[src/rtl/dff_delay_line.sv]
// Purpose : DEPTH-stage, WIDTH-bit enable-gated delay line with per-stage valid, flush and occupancy count.
// Latency : DEPTH enabled edges from capture to q; each en=0 cycle adds one cycle.
// Backpressure: en=0 stalls every stage in place; no ready output, the upstream must honour en itself.
module dff_delay_line #(
   parameter int WIDTH = 8,
   parameter int DEPTH = 4
) (
   input  logic                         clk,
   input  logic                         reset,
   input  logic                         en,
   input  logic                         flush,
   input  logic [WIDTH-1:0]             d,
   input  logic                         d_valid,
   output logic [WIDTH-1:0]             q,
   output logic                         q_valid,
   output logic [$clog2(DEPTH+1)-1:0]   count
);

   localparam int CW = $clog2(DEPTH+1);

   // Stage storage; stage 0 is the input end, stage DEPTH-1 drives q.
   logic [WIDTH-1:0] s [DEPTH];
   logic [DEPTH-1:0] v;
   logic [CW-1:0]    count_nxt;

   // Occupancy after an advance: one word may enter and one may leave on the same edge.
   always_comb begin
      count_nxt = count + CW'(d_valid) - CW'(v[DEPTH-1]);
   end

   // Stage shift with reset > flush > enable > hold priority; bubbles carry zero data.
   always_ff @(posedge clk) begin
      if (!reset || flush) begin
         for (int i = 0; i < DEPTH; i++) begin
            s[i] <= '0;
         end
         v     <= '0;
         count <= '0;
      end else if (en) begin
         s[0] <= d_valid ? d : '0;
         v[0] <= d_valid;
         for (int i = 1; i < DEPTH; i++) begin
            s[i] <= s[i-1];
            v[i] <= v[i-1];
         end
         count <= count_nxt;
      end
   end

   // Outputs come straight from the last stage registers.
   always_comb begin
      q       = s[DEPTH-1];
      q_valid = v[DEPTH-1];
   end

endmodule

[config.mk]
export PLATFORM = ihp-sg13g2
export DESIGN_NAME = dff_delay_line
export DESIGN_NICKNAME = d
export VERILOG_FILES = /design/src/rtl/dff_delay_line.sv
export SDC_FILE = /design/constraint.sdc
export NUM_CORES = 1
export LEC_CHECK = 0
export BUFFER_PORTS_ARGS = -buffer_cell sg13g2_buf_2
export CORE_ASPECT_RATIO = 1.1
export CORE_UTILIZATION = 45
export DETAILED_ROUTE_END_ITERATION = 6
export HOLD_SLACK_MARGIN = 0.12
export PLACE_DENSITY = 0.76
export SETUP_SLACK_MARGIN = 0.5
export SKIP_CTS_REPAIR_TIMING = 1
export SYNTH_ARGS = -nofsm -noshare
export SYNTH_HDL_FRONTEND = slang
export SYNTH_SLANG_ARGS = --single-unit
[constraint.sdc]
create_clock -name clk -period 0.8 [get_ports clk]
set_input_delay 0.16 -clock clk [delete_from_list [all_inputs] [get_ports clk]]
set_output_delay 0.16 -clock clk [all_outputs]
set_load 0.1 [all_outputs]
### Yosys cells after proc, flatten, opt, wreduce, memory -nomap -nowiden

Memory sizes are Yosys's and may differ from the RTL's.
Cells that the tools add are included.

| word-level totals | value |
|---|---|
| register bits | 7 |
| RAM bits | 32 |
| bits of input ports | 13 |
| output and inout bits | 12 |
| logic and storage cells | 21 |
| memories kept | 1 |

| operators by class | value |
|---|---|
| $add $sub $neg | 2 |
| mux-type cells | 10 |
| bitwise gates (word level) | 4 |
| reductions and logical operators | 2 |

Memories:

| memory | words | bits a word | rd ports | clocked after memory_dff | wr ports | line | RTL |
|---|---|---|---|---|---|---|---|
| s | 4 | 8 | 4 | 0 | 4 | 22 | `logic [WIDTH-1:0] s [DEPTH];` |

Operators with widths:

| kind | count |
|---|---|
| 8-bit 2-to-1 mux | 5 |
| 1-bit 2-to-1 mux | 5 |
| 1-bit OR | 4 |
| 3-bit by 1-bit adder with 3-bit output | 1 |
| 3-bit by 1-bit subtractor with 3-bit output | 1 |
| 1-bit zero test | 1 |
| 1-bit logical OR | 1 |

### Logic depth before layout (Yosys ltp)

Gate-level depths: netlist (run 1).

| depth | value |
|---|---|
| word-level depth | 5 |
| gate-level depth with buffers | 6 |

### Least setup slack after synthesis (run 1)

Ideal clock, no wire load.

| path | value |
|---|---|
| path kind | reg2reg |
| from | register v[3] |
| to | register count[2] |
| data arrival time | 0.962 ns |
| data required time | 0.677 ns |
| slack | -0.285 ns |
| stages on the path, launching flop included | 5 |
| period minus slack after synthesis | 1.085 ns |
| path through | dfrbpq_1 nor2b_2 a22oi_1 or3_1 a21oi_1 |

| on the way | value |
|---|---|
| longest elaborated chain between the ends | 1 |

RTL lines:

| element | line | RTL |
|---|---|---|
| start: declaration | 23 | `logic [DEPTH-1:0] v;` |
| start signal: indexed assignment | 44 | `v[i] <= v[i-1];` |
| 3-bit by 1-bit subtractor with 3-bit output | 28 | `count_nxt = count + CW'(d_valid) - CW'(v[DEPTH-1]);` |
| end signal: assignment | 46 | `count <= count_nxt;` |
| end: declaration | 16 | `output logic [$clog2(DEPTH+1)-1:0] count` |

Every way passes these cells.
A chain may end at the register's enable or synchronous reset.

### Worst setup path in the final report (run 1)

Same ends and word-level chain as after synthesis.

==> summary.txt, run 1 <==
Status
  • Status: finished, final reports clean

Global routing
  • Largest net degree at the start of global routing: 9
  • Grt total ovfl: 0
  • First-pass GRT wire length: 7700 µm
  • Vias in the first global route: 1,349
  • Antenna violations before repair: 0
  • Total track usage: about 5.2%

Setup path
  • Worst setup EP type: register
  • Crit-path leading delay family: simple AND/OR/NAND/NOR gates
  • Crit path from: v[3]$_SDFFE_PP0P_
  • Worst EP required: 900 ps
  • Reg2reg path depth: 4
  • Critical path class: register to register
  • Crit-path cells: nor2b_2 -> a22oi_1 -> or3_1 -> a21oi_1
  • CP max stage delay: roughly 210 ps
  • Slowest stage cell, crit path: dfrbpq_2
  • Crit Reg-Reg Startpoint: v[3]$_SDFFE_PP0P_
  • Startpoint types: register
  • Worst-path fanout max: 3
  • Buf+Inv Stages, Crit Path: 0
  • Arrival @ worst endpoint: 890 ps
  • WP depth: 4

Route
  • Final WL: 5570 µm
  • WL/cell: 20.5 µm
  • Routed vias/inst: 5.02
  • Vias: 1,366
  • Drc violations: 0
  • DRC marker count from the first detailed-route iteration: 72
  • Pre-antenna DRT Iters: 4
  • Antenna-violating nets left: 0

STA
  • Minimum clock period: 791 ps
  • Unrepaired setup endpoints after global routing: yes
  • Final Setup Violations: 0
  • Setup tns final: 0 ps
  • FMAX: 1260 MHz
  • Period utilisation layout: 98.9%
  • Final Hold Fails: 0
  • Worst Skew: about 6 ps
  • Slew headroom: 94.3%
  • Number of max-fanout violations in the final report: 0
  • Slew of the pin with the lowest slew margin: between 100 and 150 ps
  • Final-report max-slew violation count: 0

Pwr
  • Clock Power Share: about a quarter
  • Seq pwr share: approximately 69%
  • Pint: roughly 3300 µW
  • Leakage: 0.157 µW
  • Sw Share: around 15%
  • PwrDens: 815 mW/mm²
  • NetSw: 585 µW
  • Max VDD drop: 9.35 mV
  • Comb power frac: 6.1%

Place
  • PortBufs: 24
  • Routability cong.: 0.467
  • Placed cell count: between 200 and 250
  • DP HPWL: 3680 µm

Clock tree
  • CTS sink count: 39
  • Clock root cell: buf_4
  • CTS Buffer Depth: 2
  • Clock transition at path regs: roughly 40 ps
  • H-tree depth: 3
  • CTS tree: done
  • Worst-Skew Late Latency: 220 ps
  • Total CTS buffers: 9

Die
  • # IOs: 25
  • Die area: approximately 0.014 mm²
  • Starting density of the core: ~48%
  • Tap Cells: 0
  • Row count: 22
  • Die Y: 122 µm
  • Core footprint: 0.00655 mm²
  • Die width: 114 µm

Layout
  • Post-Layout Cell Count: 272
  • Diode count: 0
  • Area Overhead vs Synth: 51.7%
  • Layout cell share with drive strength beyond 1: 43.4%
  • Filler cells: 281
  • Nets: 280

Yosys
  • Synth cell types: 20
  • Synthesized area per cell: about 18 µm²
  • #FFs+latches synth: 39
  • Syn Inst Count: 172
  • Synthesized area: 0.00312 mm²
  • Syn. warnings: 1
  • Post-synthesis sequential area ratio: 61.3%

Min path
  • Worst hold stages: 3
  • Hold_sp: d[3]
  • Worst min path class: input port to register

Job
  • Max-cap viol count: 0
cell usage in the layout (no fill, tap or decap), types with 9 or more instances in the layout:
cell type / n
buf_16: 12
buf_2: 17
a21oi_1: 18
a21oi_2: 12
buf_8: 12
buf_1: 21
nand2_2: 23
dfrbpq_2: 22
nand2_1: 31
tiehi: 39
a22oi_1: 9
nor2_1: 10
buf_4: 12
dfrbpq_1: 17
power groups by stage:
stage / Clock (µW) / Sequential [µW] / Combinational (µW)
global placement: 0 / 2690 / 187
global route: 1070 / 2660 / 256
finish: 954 / 2660 / 236
CTS: 971 / 2660 / 191
detailed placement: 0 / 2690 / 191
floorplan: 0 / 2700 / 143
flip-flops by register name, summed over array words and instances (netlist names):
signal and count:
s 32, v 4, count 3
logic make-up (layout without fill, tap and decap cells):
kind of cell	count (synthesis)	after routing	share of synthesized area (%)
AOI/OAI and AO/OA	41	41	12.5
xor gates and xnor gates	1	1	0.466
buffers and inverters	14	76	6.41
DFF	39	39	61.3
muxes	1	1	0.641
other	1	39	0.233
and+or+nand+nor	75	75	18.5
final timing paths:
kind / endpoint / slack, ps
max: count[2]$_SDFFE_PP0P_ / 9
min: s[0][3]$_SDFFCE_PN0P_ / 130
max reg2reg: count[2]$_SDFFE_PP0P_ / 9
min reg2reg: s[2][2]$_SDFFCE_PN0P_ / 300
cells in the mapped netlist:
library cell / n / area (µm²)
nand3_1: 1 / 9.07
nand3b_1: 1 / 12.7
nor2_1: 12 / 87.1
and2_1: 2 / 18.1
or3_1: 1 / 12.7
buf_2: 2 / 18.1
buf_1: 3 / 21.8
a21oi_1: 30 / 272
a22oi_1: 9 / 97.6
nand2b_1: 2 / 18.1
mux2_2: 1 / 20.0
o21ai_1: 2 / 18.1
buf_4: 4 / 58.1
tiehi: 1 / 7.26
xor2_1: 1 / 14.5
nand2_1: 54 / 392
dfrbpq_1: 39 / 1910
nor2b_2: 2 / 25.4
buf_8: 4 / 94.3
inv_2: 1 / 7.26
worst reg2reg max path: stages, from the launching register on:
cell and delay [ps]:
dfrbpq_2 210, nor2b_2 140, a22oi_1 100, or3_1 150, a21oi_1 70
area by class of cell:
| cell class | count | area [µm²] | share of cell area [%] |
|---|---|---|---|
| multi-input cells | 118 | 1160 | 24.6 |
| repair buffers | 59 | 1130 | 24.0 |
| clock buffers | 15 | 174 | 3.69 |
| flip-flops and latches | 39 | 1950 | 41.3 |
| tie cells | 39 | 283 | 5.99 |
| clock inverters | 1 | 5.44 | 0.115 |
| inverters | 1 | 18.1 | 0.384 |
metrics by stage:
stage | power [µW] | setup WS (ps) | cell area, µm² | hold WS, ps | util [%]
floorplan | 2840 | -93.8 | 3590 | 273 | -
global route | 3980 | -36.8 | 4730 | 118 | 72.2
global placement | 2880 | 25.3 | 3810 | 279 | 58.2
finish | 3850 | 8.91 | 4730 | 131 | 72.2
CTS | 3820 | -34.8 | 3990 | 105 | 60.9
detailed placement | 2880 | 1.94 | 3810 | 288 | 58.2
layer usage:
| layer | up-vias | routed length [µm] | track usage [%] |
|---|---|---|---|
| Metal1 | 753 | - | - |
| Metal2 | 576 | 3270 | 14.4 |
| Metal3 | 37 | 2090 | 7.26 |
| Metal4 | 0 | 201 | 0.139 |
| Metal5 | - | 0 | 0 |
Note: power is estimated with default switching activity, not from simulation.
==> run 2, diff against run 1 <==
--- a/config.mk
+++ b/config.mk
@@ -6,7 +6,6 @@
 export NUM_CORES = 1
 export LEC_CHECK = 0
 export BUFFER_PORTS_ARGS = -buffer_cell sg13g2_buf_2
-export CORE_ASPECT_RATIO = 1.1
 export CORE_UTILIZATION = 45
 export DETAILED_ROUTE_END_ITERATION = 6
 export HOLD_SLACK_MARGIN = 0.12
==> run 2 against run 1 <==
- the flow now finishes with violations (negative setup slack)
- non-clock buffer count unchanged
- wire length up 5.1%
- setup slack worse by 12 ps
- sequential share of layout area down 1.6 points
- sequential power about the same
- clock power up 1%
- maximum frequency down 1.5%
- via count up 1.3%
- global-route usage down 0.079 points
- critical path type unchanged
- largest cell class unchanged
- largest power group unchanged
- highest routed layer unchanged
==> summary.txt, run 2 (synthesis gave the netlist of run 1 again) <==
Layout
  • Post-Layout Cell Count: 272 (unchanged)
  • Post-Route Utilization: 75.2% (+3.0 points)
  • Nets: 280 (unchanged)
  • Largest regs: s: 32 flops, v: 4 flops, count: 3 flops
  • Commonest non-fill, non-tap cell in the layout: tiehi
  • Top reg by flops: s
  • Most frequent cells in the layout: 39 x tiehi, 27 x nand2_1, 27 x nand2_2
  • Post-route cell area: 0.00493 mm² (+4.3%)
  • Max FFs per register: 32 (unchanged)
  • Layout cell share with drive strength beyond 1: 52.2% (+8.8 points)
  • Area Overhead vs Synth: 58.2%
  • Diode count: 0 (unchanged)

Pwr
  • Max VDD drop: 7.75 mV (-17%)
  • Clock Power Share: 24.7% (about the same)
  • NetSw: 610 µW (+4.2%)
  • Seq pwr share: 68.1% (-1.0 points)
  • Leakage: 0.151 µW (-4.1%)
  • Pint: 3300 µW (+1.1%)
  • PwrDens: 793 mW/mm² (-2.7%)
  • Comb power frac: 7.2% (+1.1 points)
  • Sw Share: 15.6% (+0.39 points)

Route
  • Final WL: 5850 µm (+5.1%)
  • Routed vias/inst: 5.09 (+1.3%)
  • Pre-antenna DRT Iters: 4 (unchanged)
  • Drc violations: 0 (unchanged)
  • DRC marker count from the first detailed-route iteration: 63 (-13%)
  • Antenna-violating nets left: 0 (unchanged)
  • Vias: 1,384 (+1.3%)
  • WL/cell: 21.5 µm (+5.1%)

Place
  • Routability cong.: 0.470 (+0.62%)
  • Placed cell count: 244 (+0.41%)
  • Place WS: 16.3 ps (+14.4 ps)
  • DP HPWL: 3520 µm (-4.3%)
  • PortBufs: 24 (unchanged)
  • Post-DP Area: 0.00377 mm² (-1.0%)

Global routing
  • Largest net degree at the start of global routing: 9 (unchanged)
  • First-pass GRT wire length: 7860 µm (+2.1%)
  • Vias in the first global route: 1,406 (+4.2%)
  • Grt total ovfl: 0 (unchanged)
  • Total track usage: 5.14% (-0.079 points)
  • Antenna violations before repair: 0 (unchanged)

Clock tree
  • H-tree depth: 3 (unchanged)
  • Total CTS buffers: 9 (unchanged)
  • CTS tree: done
  • Clock root cell: buf_4
  • CTS Buffer Depth: 2 (unchanged)
  • Clock transition at path regs: 50 ps (about the same)
  • Worst-Skew Late Latency: 230 ps (about the same)
  • CTS sink count: 39 (unchanged)

STA
  • Final Setup Violations: 1 (+1)
  • Minimum clock period: 803 ps (+11.8 ps)
  • Number of max-fanout violations in the final report: 0 (unchanged)
  • FMAX: 1250 MHz (-1.5%)
  • Post-route setup slack: -2.89 ps (-11.8 ps)
  • Unrepaired setup endpoints after global routing: yes
  • Slew headroom: 95.3% (+1.0 points)
  • Final Hold Fails: 0 (unchanged)
  • Period utilisation layout: 100% (+1.5 points)
  • Final-report max-slew violation count: 0 (unchanged)
  • Slew of the pin with the lowest slew margin: 117 ps (-26.3 ps)
  • Worst Skew: 6.02 ps (+0.0378 ps)

Status
  • Status: finished, violations left
  • Violated checks: negative setup slack

Setup path
  • Critical path class: register to register
  • Startpoint types: register
  • Worst setup EP type: register
  • Worst EP required: 910 ps (about the same)
  • Worst-path fanout max: 4 (+1)
  • Arrival @ worst endpoint: 910 ps (+20 ps)

Min path
  • Worst min path class: input port to register

Die
  • Core footprint: 0.00655 mm² (+0.11%)
  • # IOs: 25 (unchanged)
  • Die area: 0.0140 mm² (about the same)
  • Die Y: 118 µm (-3.3%)
  • Starting density of the core: 47.5% (-0.053 points)
  • Row count: 21 (-4.5%)
  • Tap Cells: 0 (unchanged)
  • Die width: 118 µm (+3.4%)

Job
  • Max-cap viol count: 0 (unchanged)
-- run 2: cell types whose count changed in the layout (fill, tap and decap cells not counted) --
cell,before,now
a21oi_1,18,5
a21oi_2,12,25
buf_1,21,20
buf_16,12,15
buf_4,12,10
dfrbpq_1,17,15
dfrbpq_2,22,24
nand2_1,31,27
nand2_2,23,27
nor2_1,10,6
nor2_2,2,6
-- run 2: power groups by stage --
| stage | registers (µW) | logic, µW | clock network, µW |
|---|---|---|---|
| 4_1_cts | 2660 | 183 | 982 |
| 5_1_grt | 2660 | 302 | 1060 |
| 3_3_place_gp | 2690 | 179 | 0 |
| 2_1_floorplan | 2700 | 143 | 0 |
| 3_5_place_dp | 2690 | 182 | 0 |
| 6_report | 2660 | 283 | 964 |
-- run 2: path summary, 6_finish.rpt --
| path | slack [ps] | end | depth (start not counted) | start |
|---|---|---|---|---|
| worst max-delay path | -3 | count[2]$_SDFFE_PP0P_ | 4 | v[3]$_SDFFE_PP0P_ |
| worst min-delay path | 120 | s[0][6]$_SDFFCE_PN0P_ | 3 | d[6] |
| worst max register to register | -3 | count[2]$_SDFFE_PP0P_ | 4 | v[3]$_SDFFE_PP0P_ |
| worst min register to register | 300 | s[3][6]$_SDFFCE_PN0P_ | 2 | s[2][6]$_SDFFCE_PN0P_ |
-- run 2: per-stage QoR --
step	setup TNS [ps]	hold slack (ps)	total power (µW)
floorplan	-211	273	2840
global placement	0	280	2870
detailed placement	0	283	2870
CTS	-132	105	3820
global route	-41.4	118	4030
finish	-2.89	122	3910
-- run 2: layout make-up --
type,instances,area [µm²]
Sequential cell,39,1950
Clock buffer,15,174
Multi-Input combinational cell,118,1260
Timing Repair Buffer,59,1230
Tie cell,39,283
Clock inverter,1,5.44
Fill cell,262,1620
Inverter,1,18.1
-- run 2: routing by layer --
layer	global-route usage, %	routed length, µm	up-vias
Metal1	-	-	754
Metal2	13.7	3520	610
Metal3	7.61	2250	20
Metal4	0	80	0
Metal5	0	0	-
-- run 2: worst max-delay path: stages, from the launching register on --
cell,delay [ps]
dfrbpq_2,230
nor2b_2,140
a22oi_1,80
or3_1,150
a21oi_1,80
